Note: the PDK is modified. The flow below ran on IHP SG13G2 with a modified .lib file, in which the cells' delays, pin capacitances and power were randomly rescaled. The results are therefore not those of the original IHP SG13G2. The other PDK files (.lef, .gds, wire RC) are unchanged.

==> config.mk <==
export PLATFORM = ihp-sg13g2
export DESIGN_NAME = fht_but_pipe_flat
export DESIGN_NICKNAME = d
export VERILOG_FILES = /design/src/rtl/fht_but_pipe_pkg.sv /design/src/rtl/fht_but_pipe_if.sv /design/src/rtl/fht_round_shift.sv /design/src/rtl/fht_but_pipe.sv /design/src/flat_wrapper.sv
export SDC_FILE = /design/constraint.sdc
export NUM_CORES = 2
export LEC_CHECK = 0
export ABC_AREA = 0
export BUFFER_PORTS_ARGS = -buffer_cell sg13g2_buf_1
export CAP_MARGIN = 20
export CORE_ASPECT_RATIO = 1.2
export CORE_MARGIN = 24
export CORE_UTILIZATION = 33
export DETAILED_ROUTE_END_ITERATION = 8
export LIB_FILES = /design/modified/sg13g2_stdcell_typ_1p20V_25C.lib
export SETUP_SLACK_MARGIN = 0.05
export SLEW_MARGIN = 20
export SYNTH_ARGS = -nofsm -noshare
export SYNTH_HDL_FRONTEND = slang
export SYNTH_SLANG_ARGS = --single-unit
export TNS_END_PERCENT = 20
==> constraint.sdc <==
create_clock -name iCLK -period 7.1 [get_ports iCLK]
set_input_delay 1.065 -clock iCLK [delete_from_list [all_inputs] [get_ports iCLK]]
set_output_delay 1.065 -clock iCLK [all_outputs]
set_load 0.01 [all_outputs]
==> src/rtl/fht_but_pipe_pkg.sv <==
// Shared FHT butterfly types, word limits and the output saturation helper.
// Holds the default word widths used by the butterfly family and the
// saturation function that the radix-2 and future radix-4 butterflies share.
package fht_but_pipe_pkg;

  localparam int unsigned FHT_D_BIT = 18;
  localparam int unsigned FHT_W_BIT = 16;

  typedef logic signed [FHT_D_BIT-1:0] fht_data_t;
  typedef logic signed [FHT_W_BIT-1:0] fht_coef_t;

  localparam fht_data_t FHT_MAX_D = {1'b0, {(FHT_D_BIT-1){1'b1}}};
  localparam fht_data_t FHT_MIN_D = {1'b1, {(FHT_D_BIT-1){1'b0}}};

  // Limits sign-extended to the 3-bit-wider butterfly sum width
  localparam logic signed [FHT_D_BIT+2:0] FHT_MAX_X = {3'b000, FHT_MAX_D};
  localparam logic signed [FHT_D_BIT+2:0] FHT_MIN_X = {3'b111, FHT_MIN_D};

  // Clamp a butterfly sum to the data word range
  function automatic fht_data_t sat_d(input logic signed [FHT_D_BIT+2:0] x);
    if (x > FHT_MAX_X) begin
      return FHT_MAX_D;
    end
    if (x < FHT_MIN_X) begin
      return FHT_MIN_D;
    end
    return FHT_D_BIT'(x);
  endfunction

endpackage

==> src/rtl/fht_but_pipe_if.sv <==
// Sample/result bundle between the bank RAM readers, the butterfly and write-back.
// master: drives iVALID/iHOLD/iSCALE/iX_*/iSIN/iCOS/iCLR_OVF, reads o*.
// slave : the butterfly; reads i*, drives oVALID/oY_0/oY_1/oOVF/oOVF_STICKY.
interface fht_but_pipe_if #(
  parameter int unsigned D_BIT = 18,
  parameter int unsigned W_BIT = 16
);

  logic                    iVALID;
  logic                    iHOLD;
  logic                    iSCALE;
  logic signed [D_BIT-1:0] iX_0;
  logic signed [D_BIT-1:0] iX_1;
  logic signed [D_BIT-1:0] iX_2;
  logic signed [W_BIT-1:0] iSIN;
  logic signed [W_BIT-1:0] iCOS;
  logic                    iCLR_OVF;
  logic                    oVALID;
  logic signed [D_BIT-1:0] oY_0;
  logic signed [D_BIT-1:0] oY_1;
  logic                    oOVF;
  logic                    oOVF_STICKY;

  modport master (
    output iVALID, iHOLD, iSCALE, iX_0, iX_1, iX_2, iSIN, iCOS, iCLR_OVF,
    input  oVALID, oY_0, oY_1, oOVF, oOVF_STICKY
  );

  modport slave (
    input  iVALID, iHOLD, iSCALE, iX_0, iX_1, iX_2, iSIN, iCOS, iCLR_OVF,
    output oVALID, oY_0, oY_1, oOVF, oOVF_STICKY
  );

endinterface

==> src/rtl/fht_round_shift.sv <==
// Combinational signed arithmetic right shift by SHIFT bits with optional
// round-half-up (adds 2^(SHIFT-1) first). One guard bit absorbs the rounding
// carry; the result is truncated to OUT_W, which the caller sizes to fit.
// Ports: din (IN_W signed) -> dout_c (OUT_W signed). SHIFT must be >= 1.
module fht_round_shift #(
  parameter int unsigned IN_W  = 8,
  parameter int unsigned OUT_W = 8,
  parameter int unsigned SHIFT = 1,
  parameter int unsigned ROUND = 1
) (
  input  logic signed [IN_W-1:0]  din,
  output logic signed [OUT_W-1:0] dout_c
);

  localparam int unsigned SUM_W = IN_W + 1;
  localparam logic signed [SUM_W-1:0] HALF =
    (ROUND != 0) ? (SUM_W'(1) << (SHIFT - 1)) : '0;

  logic signed [SUM_W-1:0] sum_c;

  always_comb begin
    sum_c  = SUM_W'(din) + HALF;
    dout_c = OUT_W'(sum_c >>> SHIFT);
  end

endmodule

==> src/rtl/fht_but_pipe.sv <==
// Pipelined FHT 2-point butterfly, 3-cycle latency, one sample per clock.
//   M  = round(cos*X1 + sin*X2) / 2^(W_BIT-1)
//   Y0 = X0 + M, Y1 = X0 - M, optionally halved, then saturated (SAT=1) or wrapped.
// Ports: iCLK, iRESET (sync, active-high), bus (slave side of fht_but_pipe_if).
// iHOLD freezes every stage; iCLR_OVF still clears the sticky flag during hold.
module fht_but_pipe
  import fht_but_pipe_pkg::*;
#(
  parameter int unsigned D_BIT = FHT_D_BIT,
  parameter int unsigned W_BIT = FHT_W_BIT,
  parameter int unsigned ROUND = 1,
  parameter int unsigned SAT   = 1
) (
  input logic           iCLK,
  input logic           iRESET,
  fht_but_pipe_if.slave bus
);

  localparam int unsigned P_W = D_BIT + W_BIT;
  localparam int unsigned S_W = P_W + 1;
  localparam int unsigned M_W = D_BIT + 2;
  localparam int unsigned A_W = D_BIT + 3;
  localparam logic signed [A_W-1:0] MAX_A = A_W'((longint'(1) <<< (D_BIT - 1)) - 1);
  localparam logic signed [A_W-1:0] MIN_A = A_W'(-(longint'(1) <<< (D_BIT - 1)));

  // Stage 1: products
  logic                    vld_s1_q, vld_s1_d, scale_s1_q, scale_s1_d;
  logic signed [D_BIT-1:0] x0_s1_q, x0_s1_d;
  logic signed [P_W-1:0]   p1_q, p1_d, p2_q, p2_d;
  // Stage 2: scaled twiddle product M
  logic                    vld_s2_q, vld_s2_d, scale_s2_q, scale_s2_d;
  logic signed [D_BIT-1:0] x0_s2_q, x0_s2_d;
  logic signed [M_W-1:0]   m_q, m_d;
  // Stage 3: outputs
  logic                    vld_q, vld_d, ovf_q, ovf_d, sticky_q, sticky_d;
  logic signed [D_BIT-1:0] y0_q, y0_d, y1_q, y1_d;

  logic signed [S_W-1:0]   s_c;
  logic signed [M_W-1:0]   m_c;
  logic signed [A_W-1:0]   a_c, b_c, a_half_c, b_half_c, a_sel_c, b_sel_c;
  logic                    clip_a_c, clip_b_c;
  logic signed [D_BIT-1:0] y0_c, y1_c;

  // Product sum and the Q(W_BIT-1) rescale
  always_comb begin
    s_c = S_W'(p1_q) + S_W'(p2_q);
  end

  fht_round_shift #(.IN_W(S_W), .OUT_W(M_W), .SHIFT(W_BIT - 1), .ROUND(ROUND)) u_rs_m (
    .din    (s_c),
    .dout_c (m_c)
  );

  // Butterfly sums at full width; the optional /2 uses the rounding shifter
  always_comb begin
    a_c = A_W'(x0_s2_q) + A_W'(m_q);
    b_c = A_W'(x0_s2_q) - A_W'(m_q);
  end

  fht_round_shift #(.IN_W(A_W), .OUT_W(A_W), .SHIFT(1), .ROUND(ROUND)) u_rs_a (
    .din    (a_c),
    .dout_c (a_half_c)
  );

  fht_round_shift #(.IN_W(A_W), .OUT_W(A_W), .SHIFT(1), .ROUND(ROUND)) u_rs_b (
    .din    (b_c),
    .dout_c (b_half_c)
  );

  // Clip detection always runs; SAT only selects clamp versus wrap
  always_comb begin
    a_sel_c  = scale_s2_q ? a_half_c : a_c;
    b_sel_c  = scale_s2_q ? b_half_c : b_c;
    clip_a_c = (a_sel_c > MAX_A) || (a_sel_c < MIN_A);
    clip_b_c = (b_sel_c > MAX_A) || (b_sel_c < MIN_A);
    y0_c     = D_BIT'(a_sel_c);
    y1_c     = D_BIT'(b_sel_c);
    if (SAT != 0) begin
      if (a_sel_c > MAX_A)      y0_c = D_BIT'(MAX_A);
      else if (a_sel_c < MIN_A) y0_c = D_BIT'(MIN_A);
      if (b_sel_c > MAX_A)      y1_c = D_BIT'(MAX_A);
      else if (b_sel_c < MIN_A) y1_c = D_BIT'(MIN_A);
    end
  end

  // Next-state: every stage advances only when not held
  always_comb begin
    vld_s1_d   = vld_s1_q;
    scale_s1_d = scale_s1_q;
    x0_s1_d    = x0_s1_q;
    p1_d       = p1_q;
    p2_d       = p2_q;
    vld_s2_d   = vld_s2_q;
    scale_s2_d = scale_s2_q;
    x0_s2_d    = x0_s2_q;
    m_d        = m_q;
    vld_d      = vld_q;
    y0_d       = y0_q;
    y1_d       = y1_q;
    ovf_d      = ovf_q;
    sticky_d   = sticky_q;
    if (!bus.iHOLD) begin
      vld_s1_d   = bus.iVALID;
      scale_s1_d = bus.iSCALE;
      x0_s1_d    = bus.iX_0;
      p1_d       = P_W'(bus.iCOS) * P_W'(bus.iX_1);
      p2_d       = P_W'(bus.iSIN) * P_W'(bus.iX_2);
      vld_s2_d   = vld_s1_q;
      scale_s2_d = scale_s1_q;
      x0_s2_d    = x0_s1_q;
      m_d        = m_c;
      vld_d      = vld_s2_q;
      y0_d       = y0_c;
      y1_d       = y1_c;
      ovf_d      = vld_s2_q && (clip_a_c || clip_b_c);
    end
    // Clear first so a same-cycle new overflow wins
    if (bus.iCLR_OVF) sticky_d = 1'b0;
    if (!bus.iHOLD && ovf_d) sticky_d = 1'b1;
  end

  always_ff @(posedge iCLK) begin
    if (iRESET) begin
      vld_s1_q   <= 1'b0;
      scale_s1_q <= 1'b0;
      x0_s1_q    <= '0;
      p1_q       <= '0;
      p2_q       <= '0;
      vld_s2_q   <= 1'b0;
      scale_s2_q <= 1'b0;
      x0_s2_q    <= '0;
      m_q        <= '0;
      vld_q      <= 1'b0;
      y0_q       <= '0;
      y1_q       <= '0;
      ovf_q      <= 1'b0;
      sticky_q   <= 1'b0;
    end else begin
      vld_s1_q   <= vld_s1_d;
      scale_s1_q <= scale_s1_d;
      x0_s1_q    <= x0_s1_d;
      p1_q       <= p1_d;
      p2_q       <= p2_d;
      vld_s2_q   <= vld_s2_d;
      scale_s2_q <= scale_s2_d;
      x0_s2_q    <= x0_s2_d;
      m_q        <= m_d;
      vld_q      <= vld_d;
      y0_q       <= y0_d;
      y1_q       <= y1_d;
      ovf_q      <= ovf_d;
      sticky_q   <= sticky_d;
    end
  end

  assign bus.oVALID      = vld_q;
  assign bus.oY_0        = y0_q;
  assign bus.oY_1        = y1_q;
  assign bus.oOVF        = ovf_q;
  assign bus.oOVF_STICKY = sticky_q;

endmodule

==> src/flat_wrapper.sv <==
// flat-port wrapper written by rule: the top's interface ports become plain ports
module fht_but_pipe_flat import fht_but_pipe_pkg::*;
#(
  parameter int unsigned D_BIT = FHT_D_BIT,
  parameter int unsigned W_BIT = FHT_W_BIT,
  parameter int unsigned ROUND = 1,
  parameter int unsigned SAT   = 1
)
  (iCLK, iRESET, bus_iVALID, bus_iHOLD, bus_iSCALE, bus_iX_0, bus_iX_1, bus_iX_2, bus_iSIN, bus_iCOS, bus_iCLR_OVF, bus_oVALID, bus_oY_0, bus_oY_1, bus_oOVF, bus_oOVF_STICKY);
  fht_but_pipe_if #(.D_BIT(D_BIT), .W_BIT(W_BIT)) bus_i ();
  input logic iCLK;
  input logic iRESET;
  input wire logic [$bits(bus_i.iVALID)-1:0] bus_iVALID;
  input wire logic [$bits(bus_i.iHOLD)-1:0] bus_iHOLD;
  input wire logic [$bits(bus_i.iSCALE)-1:0] bus_iSCALE;
  input wire logic [$bits(bus_i.iX_0)-1:0] bus_iX_0;
  input wire logic [$bits(bus_i.iX_1)-1:0] bus_iX_1;
  input wire logic [$bits(bus_i.iX_2)-1:0] bus_iX_2;
  input wire logic [$bits(bus_i.iSIN)-1:0] bus_iSIN;
  input wire logic [$bits(bus_i.iCOS)-1:0] bus_iCOS;
  input wire logic [$bits(bus_i.iCLR_OVF)-1:0] bus_iCLR_OVF;
  output wire logic [$bits(bus_i.oVALID)-1:0] bus_oVALID;
  output wire logic [$bits(bus_i.oY_0)-1:0] bus_oY_0;
  output wire logic [$bits(bus_i.oY_1)-1:0] bus_oY_1;
  output wire logic [$bits(bus_i.oOVF)-1:0] bus_oOVF;
  output wire logic [$bits(bus_i.oOVF_STICKY)-1:0] bus_oOVF_STICKY;
  assign bus_i.iVALID = bus_iVALID;
  assign bus_i.iHOLD = bus_iHOLD;
  assign bus_i.iSCALE = bus_iSCALE;
  assign bus_i.iX_0 = bus_iX_0;
  assign bus_i.iX_1 = bus_iX_1;
  assign bus_i.iX_2 = bus_iX_2;
  assign bus_i.iSIN = bus_iSIN;
  assign bus_i.iCOS = bus_iCOS;
  assign bus_i.iCLR_OVF = bus_iCLR_OVF;
  assign bus_oVALID = bus_i.oVALID;
  assign bus_oY_0 = bus_i.oY_0;
  assign bus_oY_1 = bus_i.oY_1;
  assign bus_oOVF = bus_i.oOVF;
  assign bus_oOVF_STICKY = bus_i.oOVF_STICKY;
  fht_but_pipe #(.D_BIT(D_BIT), .W_BIT(W_BIT), .ROUND(ROUND), .SAT(SAT)) u_core (.iCLK(iCLK), .iRESET(iRESET), .bus(bus_i));
endmodule
==> ihp-sg13g2_excerpts/config.mk <==
# Excerpt of ihp-sg13g2/config.mk
# The design's config.mk overrides what is set with ?=.
export DONT_USE_CELLS += \
sg13g2_lgcp_1 \
sg13g2_sighold \
sg13g2_slgcp_1 \
sg13g2_dfrbp_2
export MIN_ROUTING_LAYER    ?= Metal2
export MAX_ROUTING_LAYER    ?= Metal5
==> ihp-sg13g2_excerpts/tech.lef <==
# Excerpt of ihp-sg13g2/lef/sg13g2_tech.lef
LAYER Metal1
  TYPE ROUTING ;
  DIRECTION HORIZONTAL ;
  PITCH 0.42 ;
  WIDTH 0.16 ;
END Metal1
LAYER Metal2
  TYPE ROUTING ;
  DIRECTION VERTICAL ;
  PITCH 0.48 ;
  WIDTH 0.20 ;
END Metal2
LAYER Metal3
  TYPE ROUTING ;
  DIRECTION HORIZONTAL ;
  PITCH 0.42 ;
  WIDTH 0.20 ;
END Metal3
LAYER Metal4
  TYPE ROUTING ;
  DIRECTION VERTICAL ;
  PITCH 0.48 ;
  WIDTH 0.20 ;
END Metal4
LAYER Metal5
  TYPE ROUTING ;
  DIRECTION HORIZONTAL ;
  PITCH 0.42 ;
  WIDTH 0.20 ;
END Metal5
# Excerpt of ihp-sg13g2/lef/sg13g2_stdcell.lef
SITE CoreSite
  CLASS CORE ;
  SIZE 0.48 BY 3.78 ;
END CoreSite
==> ihp-sg13g2_excerpts/setRC.tcl <==
# Excerpt of ihp-sg13g2/setRC.tcl
# Resistance in kohm and capacitance in pF, per um of wire. Final timing uses extracted values instead.
set_layer_rc -layer Metal2 -resistance 2.53519E-03 -capacitance 1.69121E-04
set_layer_rc -layer Metal3 -resistance 1.54329E-03 -capacitance 1.82832E-04
set_layer_rc -layer Metal4 -resistance 6.31424E-04 -capacitance 1.66454E-04
set_layer_rc -layer Metal5 -resistance 6.84051E-04 -capacitance 8.57431E-05
set_wire_rc -signal -resistance 2.07259E-03 -capacitance 1.73072E-04
set_wire_rc -clock -resistance 2.48603E-03 -capacitance 1.44812E-04
==> ihp-sg13g2_excerpts/modified/cells.lib <==
/* modified .lib: these are not the original PDK's values */
/* Excerpt of the modified library that the flow read. It holds, for a selection of cell families,
   the type with the most instances after synthesis. Some cells of the worst setup path after
   synthesis are included. Delay tables are given for some arcs of that path, cut to the rows and
   columns near its slews and loads. Where several tables fit an arc's edges, the slowest sets its
   delay; tables that set no delay on this path are left out. Further tables are examples, with
   their first few index points only. Other cells, attributes and tables are omitted. */
/* /design/modified/sg13g2_stdcell_typ_1p20V_25C.lib (modified) */
library (sg13g2_stdcell_typ_1p20V_25C) {
  delay_model : table_lookup;
  capacitive_load_unit (1,pf);
  leakage_power_unit : "1pW";
  time_unit : "1ns";
  voltage_unit : "1V";
  nom_voltage : 1.2;
  power_lut_template (POWER_7x7ds1) {
    variable_1 : input_transition_time;
    variable_2 : total_output_net_capacitance;
  }
  lu_table_template (TIMING_DELAY_7x7ds1) {
    variable_1 : input_net_transition;
    variable_2 : total_output_net_capacitance;
  }
  power_lut_template (passive_POWER_7x1ds1) {
    variable_1 : input_transition_time;
  }
  cell (sg13g2_a21oi_1) {
    area : 9.072;
    cell_leakage_power : 73.2653;
    pin (Y) {
      direction : "output";
      function : "!((A1*A2)+B1)";
      timing () {
        related_pin : "A2";
        timing_sense : negative_unate;
        timing_type : combinational;
        cell_rise (TIMING_DELAY_7x7ds1) {
          index_1 ("0.0186, 0.0966, 0.174");
          index_2 ("0.001, 0.0234");
          values ( \
            "0.0780226, 0.26476", \
            "0.118037, 0.311885", \
            "0.142193, 0.351416" \
          );
        }
      }
    }
    pin (A1) {
      direction : "input";
      capacitance : 0.00334545;
    }
    pin (A2) {
      direction : "input";
      capacitance : 0.00338493;
    }
    pin (B1) {
      direction : "input";
      capacitance : 0.0031949;
    }
  }
  cell (sg13g2_and2_1) {
    area : 9.072;
    cell_leakage_power : 89.4465;
    pin (X) {
      direction : "output";
      function : "(A*B)";
      timing () {
        related_pin : "A";
        timing_sense : positive_unate;
        timing_type : combinational;
        cell_rise (TIMING_DELAY_7x7ds1) {
          index_1 ("0.0186, 0.0966, 0.174");
          index_2 ("0.001, 0.0234, 0.039");
          values ( \
            "0.0609937, 0.124275, 0.164482", \
            "0.0906082, 0.154785, 0.194922", \
            "0.110042, 0.174979, 0.215324" \
          );
        }
      }
    }
    pin (A) {
      direction : "input";
      capacitance : 0.00259341;
    }
    pin (B) {
      direction : "input";
      capacitance : 0.00258684;
    }
  }
  cell (sg13g2_buf_1) {
    area : 7.2576;
    cell_leakage_power : 67.2934;
    pin (X) {
      direction : "output";
      function : "A";
      timing () {
        related_pin : "A";
        timing_sense : positive_unate;
        timing_type : combinational;
        cell_rise (TIMING_DELAY_7x7ds1) {
          index_1 ("0.0186, 0.0966");
          index_2 ("0.001, 0.0234, 0.039");
          values ( \
            "0.0715693, 0.166054, 0.228803", \
            "0.119483, 0.214888, 0.27774" \
          );
        }
      }
    }
    pin (A) {
      direction : "input";
      capacitance : 0.0028066;
    }
  }
  cell (sg13g2_dfrbpq_1) {
    area : 48.9888;
    cell_leakage_power : 536.042;
    pin (Q) {
      direction : "output";
      function : "IQ";
      timing () {
        related_pin : "CLK";
        timing_sense : non_unate;
        timing_type : rising_edge;
        cell_rise (TIMING_DELAY_7x7ds1) {
          index_1 ("0.0186, 0.0966");
          index_2 ("0.001, 0.0234, 0.039");
          values ( \
            "0.253225, 0.358921, 0.429093", \
            "0.31409, 0.420717, 0.491077" \
          );
        }
      }
    }
    pin (CLK) {
      direction : "input";
      capacitance : 0.00271429;
      internal_power () {
        rise_power (passive_POWER_7x1ds1) {
          index_1 ("0.0186, 0.0966, 0.174");
          values ( \
            "0.0110468, 0.0106605, 0.0106869" \
          );
        }
      }
    }
    pin (D) {
      direction : "input";
      capacitance : 0.00139123;
    }
    pin (RESET_B) {
      direction : "input";
      capacitance : 0.00498493;
    }
    ff (IQ,IQN) {
      clear : "RESET_B'";
      clocked_on : "CLK";
      next_state : "D";
    }
  }
  cell (sg13g2_inv_1) {
    area : 5.4432;
    cell_leakage_power : 56.7029;
    pin (Y) {
      direction : "output";
      function : "!(A)";
      timing () {
        related_pin : "A";
        timing_sense : negative_unate;
        timing_type : combinational;
        cell_rise (TIMING_DELAY_7x7ds1) {
          index_1 ("0.0186, 0.0966");
          index_2 ("0.001, 0.0234");
          values ( \
            "0.0273511, 0.112913", \
            "0.0529784, 0.169414" \
          );
        }
      }
    }
    pin (A) {
      direction : "input";
      capacitance : 0.00378503;
    }
  }
  cell (sg13g2_mux2_1) {
    area : 18.144;
    cell_leakage_power : 204.461;
    pin (X) {
      direction : "output";
      function : "(!S*A0)+(S*A1)";
      timing () {
        related_pin : "A0";
        timing_sense : positive_unate;
        timing_type : combinational;
        cell_rise (TIMING_DELAY_7x7ds1) {
          index_1 ("0.0186, 0.0966");
          index_2 ("0.001, 0.0234, 0.039");
          values ( \
            "0.0909821, 0.172309, 0.223429", \
            "0.13188, 0.213591, 0.264821" \
          );
        }
      }
    }
    pin (A0) {
      direction : "input";
      capacitance : 0.00364252;
    }
    pin (A1) {
      direction : "input";
      capacitance : 0.00377884;
    }
    pin (S) {
      direction : "input";
      capacitance : 0.00661591;
    }
  }
  cell (sg13g2_nand2_1) {
    area : 7.2576;
    cell_leakage_power : 102.369;
    pin (Y) {
      direction : "output";
      function : "!(A*B)";
      internal_power () {
        related_pin : "B";
        rise_power (POWER_7x7ds1) {
          index_1 ("0.0186, 0.0966, 0.174");
          index_2 ("0.001, 0.0234, 0.039");
          values ( \
            "0.00209078, 0.00224892, 0.00222247", \
            "0.00192727, 0.00210301, 0.00210858", \
            "0.00205197, 0.00203692, 0.00207669" \
          );
        }
      }
    }
    pin (A) {
      direction : "input";
      capacitance : 0.00291479;
    }
    pin (B) {
      direction : "input";
      capacitance : 0.0030079;
    }
  }
  cell (sg13g2_nand4_1) {
    area : 10.8864;
    pin (Y) {
      direction : "output";
      function : "!(A*B*C*D)";
      timing () {
        related_pin : "C";
        timing_sense : negative_unate;
        timing_type : combinational;
        cell_fall (TIMING_DELAY_7x7ds1) {
          index_1 ("0.0186, 0.0966, 0.174");
          index_2 ("0.001, 0.0234");
          values ( \
            "0.0871087, 0.282825", \
            "0.115324, 0.315812", \
            "0.135039, 0.344487" \
          );
        }
      }
    }
    pin (A) {
      direction : "input";
      capacitance : 0.00289974;
    }
    pin (B) {
      direction : "input";
      capacitance : 0.00304044;
    }
    pin (C) {
      direction : "input";
      capacitance : 0.00305936;
    }
    pin (D) {
      direction : "input";
      capacitance : 0.00302933;
    }
  }
  cell (sg13g2_nor2_1) {
    area : 7.2576;
    cell_leakage_power : 50.5833;
    pin (Y) {
      direction : "output";
      function : "!(A+B)";
      timing () {
        related_pin : "A";
        timing_sense : negative_unate;
        timing_type : combinational;
        cell_rise (TIMING_DELAY_7x7ds1) {
          index_1 ("0.0186, 0.0966, 0.174");
          index_2 ("0.001, 0.0234");
          values ( \
            "0.04027, 0.166", \
            "0.0629862, 0.195878", \
            "0.0753293, 0.221948" \
          );
        }
      }
    }
    pin (A) {
      direction : "input";
      capacitance : 0.00310149;
    }
    pin (B) {
      direction : "input";
      capacitance : 0.00297744;
    }
  }
  cell (sg13g2_o21ai_1) {
    area : 9.072;
    cell_leakage_power : 96.2464;
    pin (Y) {
      direction : "output";
      function : "!((A1+A2)*B1)";
      timing () {
        related_pin : "A1";
        timing_sense : negative_unate;
        timing_type : combinational;
        cell_rise (TIMING_DELAY_7x7ds1) {
          index_1 ("0.0966, 0.174");
          index_2 ("0.001, 0.0234");
          values ( \
            "0.105837, 0.284196", \
            "0.126411, 0.314979" \
          );
        }
      }
    }
    pin (A1) {
      direction : "input";
      capacitance : 0.00431558;
    }
    pin (A2) {
      direction : "input";
      capacitance : 0.00427597;
    }
    pin (B1) {
      direction : "input";
      capacitance : 0.00410833;
    }
  }
  cell (sg13g2_or2_1) {
    area : 9.072;
    cell_leakage_power : 80.4265;
    pin (X) {
      direction : "output";
      function : "(A+B)";
    }
    pin (A) {
      direction : "input";
      capacitance : 0.00224656;
    }
    pin (B) {
      direction : "input";
      capacitance : 0.00209038;
    }
  }
  cell (sg13g2_or3_1) {
    area : 12.7008;
    pin (X) {
      direction : "output";
      function : "(A+B+C)";
      timing () {
        related_pin : "C";
        timing_sense : positive_unate;
        timing_type : combinational;
        cell_rise (TIMING_DELAY_7x7ds1) {
          index_1 ("0.0186, 0.0966");
          index_2 ("0.001, 0.0234");
          values ( \
            "0.0626033, 0.135999", \
            "0.102838, 0.177231" \
          );
        }
      }
    }
    pin (A) {
      direction : "input";
      capacitance : 0.00236075;
    }
    pin (B) {
      direction : "input";
      capacitance : 0.00230014;
    }
    pin (C) {
      direction : "input";
      capacitance : 0.0021868;
    }
  }
  cell (sg13g2_tiehi) {
    area : 7.2576;
    cell_leakage_power : 34.259;
    pin (L_HI) {
      direction : "output";
      function : "1";
    }
  }
  cell (sg13g2_xnor2_1) {
    area : 14.5152;
    cell_leakage_power : 148.023;
    pin (Y) {
      direction : "output";
      function : "!(A^B)";
      timing () {
        related_pin : "B";
        timing_sense : positive_unate;
        timing_type : combinational;
        when : "A";
        cell_rise (TIMING_DELAY_7x7ds1) {
          index_1 ("0.0186, 0.0966, 0.174");
          index_2 ("0.001, 0.0234");
          values ( \
            "0.065349, 0.1295", \
            "0.0963178, 0.161916", \
            "0.116812, 0.183268" \
          );
        }
      }
      timing () {
        related_pin : "B";
        timing_sense : non_unate;
        timing_type : combinational;
        cell_rise (TIMING_DELAY_7x7ds1) {
          index_1 ("0.0186, 0.0966, 0.174");
          index_2 ("0.001, 0.0234");
          values ( \
            "0.0452544, 0.173002", \
            "0.0724215, 0.207574", \
            "0.0894596, 0.240477" \
          );
        }
      }
      internal_power () {
        related_pin : "B";
        rise_power (POWER_7x7ds1) {
          index_1 ("0.0186, 0.0966");
          index_2 ("0.001, 0.0234, 0.039");
          values ( \
            "0.00787511, 0.00784238, 0.00766372", \
            "0.0075413, 0.00769737, 0.00765944" \
          );
        }
      }
    }
    pin (A) {
      direction : "input";
      capacitance : 0.00612775;
    }
    pin (B) {
      direction : "input";
      capacitance : 0.00554626;
    }
  }
}
The following results are with the modified .lib, not the original.
# Word-level counts from Yosys, hierarchy flattened
# Index checks and enable logic that the tools add are counted.
[totals]
inputBits = 92
reg_bits = 167
word_cells = 42
output_inout_bits = 39
[classes]
multipliers = 2
n_lt_le_gt_ge = 4
muxes = 9
n_reduce_logical = 7
n_addsub = 6
[op_table]
columns = ["operator", "count"]
rows = [
  ["$mux 18", 4],
  ["$mul 16x18->34", 2],
  ["$add 21x2->22 const B", 2],
  ["$gt 21x18->1 const B", 2],
  ["$lt 21x18->1 const B", 2],
  ["$mux 21", 2],
  ["$add 34x34->35", 1],
  ["$add 35x16->35 const B", 1],
  ["$add 18x20->21", 1],
  ["$sub 18x20->21", 1],
  ["$logic_or 1x1->1", 3],
  ["$mux 1", 3],
  ["$logic_and 1x1->1", 2],
  ["$reduce_bool 2->1", 1],
  ["$logic_not 1->1", 1],
]

# Longest topological paths before layout
[logic_depth]
ltp_word = 10
depth_mapped = 40
depth_no_buf = 30

# Cells and area by module
# A second synthesis with hierarchy kept.
[unflattened]
hier_cells = 6505
area_unflattened_um2 = 72248.6
[by_module_without_submodules]
columns = ["module", "seq_area_each_um2", "area_each_um2", "cells_each", "instances"]
rows = [
  ["fht_but_pipe", 8181.1, 70524.9, 6356, 1],
  ["fht_round_shift (u_core.u_rs_a ...)", 0.0, 593.3, 51, 2],
  ["fht_round_shift (u_core.u_rs_m)", 0.0, 537.1, 47, 1],
]

# Least setup slack after synthesis
# OpenSTA, ideal clock, no wires.
[synth_timing]
kind = "in2reg"
from = "in bus_iX_1[3]"
to = "reg u_core.p1_q[33]"
arrival_ps = 6293
setup_slack_ps = 595
path_stages = 38
required_ps = 6888
n_path_buf = 8
setup_ps = 212
cell_sequence = "buf_2 > buf_8 > nand4_1 > o21ai_1 > buf_1 > xnor2_1 > xnor2_1 > xor2_1 > buf_1 > xor2_1 > or3_1 > buf_1 > a22oi_1 > buf_2 > o21ai_1 > a22oi_1 > or4_1 > buf_2 > (+2 left out) > a22oi_1 > nand2b_1 > a22oi_1 > or4_1 > buf_1 > nand3_1 > a21oi_2 > a21oi_1 > o21ai_1 > a22oi_1 > o21ai_1 > a22oi_1 > o21ai_1 > nand2_1 > a21oi_1 > o21ai_1 > xnor2_1 > a21oi_1"
[synth_between]
elab_chain_cells = 1
[synth_lines]
columns = ["element", "line_no", "rtl"]
rows = [
  ["from (decl)", "flat_wrapper.sv:17", "input wire logic [$bits(bus_i.iX_1)-1:0] bus_iX_1;"],
  ["$mul 16x18->34", "fht_but_pipe.sv:106", "p1_d = P_W'(bus.iCOS) * P_W'(bus.iX_1);"],
  ["to (signal assigned)", "fht_but_pipe.sv:142", "p1_q <= p1_d;"],
  ["to (decl)", "fht_but_pipe.sv:29", "logic signed [P_W-1:0] p1_q, p1_d, p2_q, p2_d;"],
]
# Every way passes these cells.
# A chain may end at the register's enable or synchronous reset.

# Worst setup path in the final report
[layout_timing]
from = "in bus_iX_2[2]"
to = "reg u_core.p2_q[33]"
[layout_between]
elab_chain_cells = 1
[layout_lines]
columns = ["element", "line_no", "rtl"]
rows = [
  ["from (decl)", "flat_wrapper.sv:18", "input wire logic [$bits(bus_i.iX_2)-1:0] bus_iX_2;"],
  ["$mul 16x18->34", "fht_but_pipe.sv:107", "p2_d = P_W'(bus.iSIN) * P_W'(bus.iX_2);"],
  ["to (signal assigned)", "fht_but_pipe.sv:143", "p2_q <= p2_d;"],
  ["to (decl)", "fht_but_pipe.sv:29", ""],
]
# Every way passes these cells.

# The excerpt's cells in the synthesized netlist
[synth_cell_usage]
columns = ["lib_cell", "count", "total_area_um2"]
rows = [
  ["nand2_1", 1133, 8222.9],
  ["xnor2_1", 972, 14108.8],
  ["o21ai_1", 716, 6495.6],
  ["nor2_1", 584, 4238.4],
  ["a21oi_1", 557, 5053.1],
  ["buf_1", 419, 3040.9],
  ["and2_1", 185, 1678.3],
  ["inv_1", 182, 990.7],
  ["or2_1", 171, 1551.3],
  ["dfrbpq_1", 167, 8181.1],
  ["nand4_1", 119, 1295.5],
  ["mux2_1", 30, 544.3],
  ["or3_1", 26, 330.2],
  ["tiehi", 1, 7.3],
  ["types not in the excerpt (27)", 1602, 18999.2],
  ["total", 6864, 74737.6],
]

# Worst setup path after synthesis, arc by arc
# OpenSTA, ideal clock, no wires.
[synth_launch]
kind = "in2reg"
port_arrival_ns = 1.0650
[synth_path_arcs]
columns = ["lib_cell", "pins", "edge_in_out", "in_slew_ns", "fanout", "load_pF", "cell_delay_ns"]
rows = [
  ["buf_2", "A->X", "rise->rise", 0.0000, 3, 0.0174, 0.1040],
  ["buf_8", "A->X", "rise->rise", 0.0666, 10, 0.0339, 0.1327],
  ["nand4_1", "C->Y", "rise->fall", 0.0465, 1, 0.0040, 0.1236],
  ["o21ai_1", "B1->Y", "fall->rise", 0.1025, 1, 0.0028, 0.0656],
  ["buf_1", "A->X", "rise->rise", 0.0806, 5, 0.0178, 0.1813],
  ["xnor2_1", "B->Y", "rise->rise", 0.1188, 1, 0.0056, 0.1156],
  ["xnor2_1", "B->Y", "rise->rise", 0.0891, 2, 0.0094, 0.1202],
  ["xor2_1", "A->X", "rise->rise", 0.1104, 1, 0.0028, 0.1191],
  ["buf_1", "A->X", "rise->rise", 0.0562, 6, 0.0228, 0.1872],
  ["xor2_1", "B->X", "rise->rise", 0.1463, 2, 0.0065, 0.1458],
  ["or3_1", "C->X", "rise->rise", 0.0883, 1, 0.0028, 0.1047],
  ["buf_1", "A->X", "rise->rise", 0.0304, 3, 0.0092, 0.1135],
  ["(+14 left out)", "n/a", "n/a", "n/a", "n/a", "n/a", "n/a"],
  ["a21oi_2", "A2->Y", "fall->rise", 0.1068, 4, 0.0152, 0.1769],
  ["a21oi_1", "A1->Y", "rise->fall", 0.1382, 3, 0.0117, 0.1914],
  ["o21ai_1", "A1->Y", "fall->rise", 0.1474, 2, 0.0097, 0.1909],
  ["a22oi_1", "A2->Y", "rise->fall", 0.1546, 2, 0.0081, 0.1833],
  ["o21ai_1", "A2->Y", "fall->rise", 0.1387, 2, 0.0097, 0.1840],
  ["a22oi_1", "B1->Y", "rise->fall", 0.1602, 1, 0.0040, 0.1334],
  ["o21ai_1", "A2->Y", "fall->rise", 0.1038, 3, 0.0123, 0.1927],
  ["nand2_1", "B->Y", "rise->fall", 0.1811, 1, 0.0033, 0.0965],
  ["a21oi_1", "A2->Y", "fall->rise", 0.0562, 1, 0.0045, 0.1272],
  ["o21ai_1", "A2->Y", "rise->fall", 0.0968, 1, 0.0055, 0.0933],
  ["xnor2_1", "B->Y", "fall->fall", 0.0686, 1, 0.0033, 0.0980],
  ["a21oi_1", "A2->Y", "fall->rise", 0.0443, 1, 0.0014, 0.0944],
]
[synth_path_end]
arrival_ns = 6.2928
required_ns = 6.8879
setup_slack_ns = 0.5951

The following results are with the modified .lib, not the original.
==> metrics.md <==
| Metric | Value |
|---|---|
| Outcome | complete, but fails checks |
| Violated checks | fanout limit |
| Critical path class | in -> reg |
| Largest net degree at the start of global routing | 17 |
| Most frequent cells in the layout | nand2_1, xnor2_1, o21ai_1, buf_1, nor2_1 |
| Reg2reg setup slack | 0.55 ns |
| Drt drc | 0 |
| Total of max-cap violations | 0 |
| Pwr per Cell Area | 216 mW/mm^2 |
| Hold depth | 2 |
| DP HPWL | 140 mm |
| Hold Path Class | reg -> reg |
| Final period util | 94.2% |
| FF-to-FF Start | u_core.x0_s2_q[2] |
| Commonest non-fill, non-tap cell in the layout | nand2_1 |
| Die X | 482 microns |
| Leakage power | 5750 nW |
| Tap cells | 0 |
| Clk root buf | buf_16 |
| Crit path top cell by count | o21ai_1 |
| Nature of the critical path startpoint | input pin |
| Skew final | 0.0299 ns |
| Worst R2R Path Depth | 31 |
| First-iteration detailed-routing DRC count | 2,579 |
| Unrepaired setup endpoints after global routing | yes |
| TritonRoute pass-1 iters | 5 |
| Row cnt | 137 |
| Slew Limit Fails | 0 |
| Final setup violation count | 0 |
| Post-layout nets | 7,340 |
| Peak fanout along the critical path | 4 |
| Yosys warns | 1 |
| FF-to-FF End | u_core.bus.oY_1[14] |
| IO Count | 131 |
| Core footprint | 0.225 sq mm |
| Crit path time final | 6.69 ns |
| Starting density of the core | 33.2% |
| Cell taking the most area after synthesis | xnor2_1 |
| Antenna Nets Post-Route | 0 |
| Layout Area Growth over Synthesis | 5.76% |
| Worst IR Drop VDD | 9950 uV |
| Vias per Instance | 6.12 |
| DR vias | 44,429 |
| Metal3 Routed Length | 69.7 mm |
| Sinks on Clock Net | 167 |
| Metal4 Wirelength | 8.17 mm |
| Ranking of synthesized cells by area | xnor2_1, nand2_1, dfrbpq_1 |
| WHS Endpoint | u_core.vld_s1_q |
| WP data arrival | 6.93 ns |
| Worst-Skew Late Latency | 0.49 ns |
| Total power | 17.1 mW |
| Aggregate global-route resource usage | 7.43% |
| Hold Crit Start | u_core.vld_s1_q |
| Routed wire length | 165 mm |
| Port-buffer cells | 130 |
| Main synth FF type | dfrbpq_1 |
| Final Hold Vio Count | 0 |
| GP Congestion | 0.504 |
| Register bit total from synthesis | 167 |
| Total gr overflow | 0 |
| Largest stage delay, worst path | 0.35 ns |
| Post-Syn Area per Cell | 10.9 sq um |
| CTS Hold Bufs | 0 |
| Synth unique cells | 41 |
| Rel. slew slack | 81.6% |
| Wl on Metal2 | 87.2 mm |
| H-tree depth | 5 |
| CTS tree | built |
| CTS Buf Count | 49 |
| Clk slew on worst S/H paths | 0.03 ns |
| Layout cell share with drive strength beyond 1 | 3.39% |
| Achievable frequency | 150 MHz |
| WP data required | 7.35 ns |
| Die H | 569 microns |
| Max-fanout violation count | 1 |
| First-pass GRT wire length | 260 mm |
| Actual slew at the worst max-slew pin | 0.462 ns |
| Clock Path Buffers | 3 |
| CP Capture Type | register |
| Post-Synthesis Cells | 6,864 |
| DIE AREA | 0.275 sq mm |
| Initial antenna violation count | 1 |
| CP max stage cell | a22oi_1 |
| Register area share after synthesis | 10.9% |
| Top cell type's share of synthesized area | 18.9% |
| Number of global-route vias before repair | 42,462 |
| Post-layout util | 35.1% |
| Routed WL per cell | 22.8 microns |
| Synthesized area | 0.0747 sq mm |
## sequential cells by signal, summed over array words and instances, names as in the netlist
| name | count |
|---|---|
| u_core.scale_s1_q | 1 |
| u_core.vld_s1_q | 1 |
| u_core.bus.oY_1 | 18 |
| u_core.bus.oY_0 | 18 |
| u_core.bus.oVALID | 1 |
| u_core.m_q | 20 |
| u_core.x0_s2_q | 18 |
| u_core.x0_s1_q | 18 |
| u_core.p2_q | 34 |
| u_core.bus.oOVF | 1 |
| u_core.bus.oOVF_STICKY | 1 |
| u_core.scale_s2_q | 1 |
| u_core.p1_q | 34 |
| u_core.vld_s2_q | 1 |
## logic make-up after synthesis
| logic type | Yosys count | share of synthesized area (%) |
|---|---|---|
| AOI/OAI and AO/OA | 1689 | 22.3 |
| xor gates and xnor gates | 1309 | 25.4 |
| buffers and inverters | 859 | 9.74 |
| DFF | 167 | 10.9 |
| muxes | 30 | 0.728 |
| other | 1 | 0.00971 |
| and+or+nand+nor | 2809 | 30.8 |
## final cells by class
type / instances / area (sq um)
fillers: 15291 / 146000
multi-input cells: 5837 / 59400
flip-flops and latches: 167 / 8180
repair buffers: 841 / 6980
clock buffers: 56 / 2270
tie cells: 167 / 1210
inverters: 185 / 1010
diodes: 1 / 5.44
## critical path: cells and delay by family
kind / cells / cell delay (ns)
AOI/OAI and AO/OA: 18 / 3.10
xor gates and xnor gates: 1 / 0.11
buffers and inverters: 5 / 0.98
and+or+nand+nor: 11 / 1.67
## per-layer routing
metal   vias to the layer above  GRT usage, %  share of wire, %
Metal3                     1258          11.6                42
Metal4                       12         0.325               4.9
Metal2                    19888          18.5                53
Metal5                        -       0.00732             0.065
Metal1                    23271             -                 -
## Yosys cell counts, types with 3 or more instances
master	count
a21o_1	152
a21oi_1	557
a21oi_2	26
a221oi_1	62
a22oi_1	175
and2_1	185
and3_1	34
and4_1	12
buf_1	419
buf_2	145
buf_4	80
buf_8	28
dfrbpq_1	167
inv_1	182
inv_2	3
mux2_1	30
nand2_1	1133
nand2_2	4
nand2b_1	171
nand3_1	139
nand3b_1	21
nand4_1	119
nor2_1	584
nor2_2	3
nor2b_1	88
nor3_1	88
nor4_1	17
o21ai_1	716
or2_1	171
or3_1	26
or4_1	6
xnor2_1	972
xor2_1	337
## power breakdown
part	internal, mW	switching [mW]
Clock	1.65	0.427
Sequential	1.60	0.149
Combinational	5.89	7.33
Total	9.14	7.91
## worst max-delay path by stage
stage / from / slack [ns] / end
2_1_floorplan: bus_iX_1[3] / 0.60 / u_core.p1_q[33]
3_3_place_gp: bus_iSIN[5] / -0.11 / u_core.p2_q[31]
3_5_place_dp: bus_iSIN[2] / -0.07 / u_core.p2_q[31]
4_1_cts: u_core.x0_s2_q[1] / 0.28 / u_core.bus.oY_1[14]
5_1_grt: bus_iX_2[2] / -0.06 / u_core.p2_q[33]
6_report: bus_iX_2[2] / 0.41 / u_core.p2_q[33]
## through the flow
step	setup TNS [ns]	hold slack, ns	setup slack, ns	instance area [sq um]	std cells
after CTS	0	0.481	0.277	78500	7217
after global routing	-0.101	0.491	-0.0625	79000	7254
after global placement	-0.221	0.462	-0.113	76200	7160
final	0	0.477	0.413	79000	7254
after floorplan	0	0.440	0.595	75900	7030
after detailed placement	-0.297	0.466	-0.0714	76200	7161
## timing repair
action,CTS,global route
setup buffers,0,36
endpoints found under the hold margin,0,0
setup endpoints to repair,0,40
gates resized for setup,0,72
Note: power is estimated with default switching activity, not from simulation.
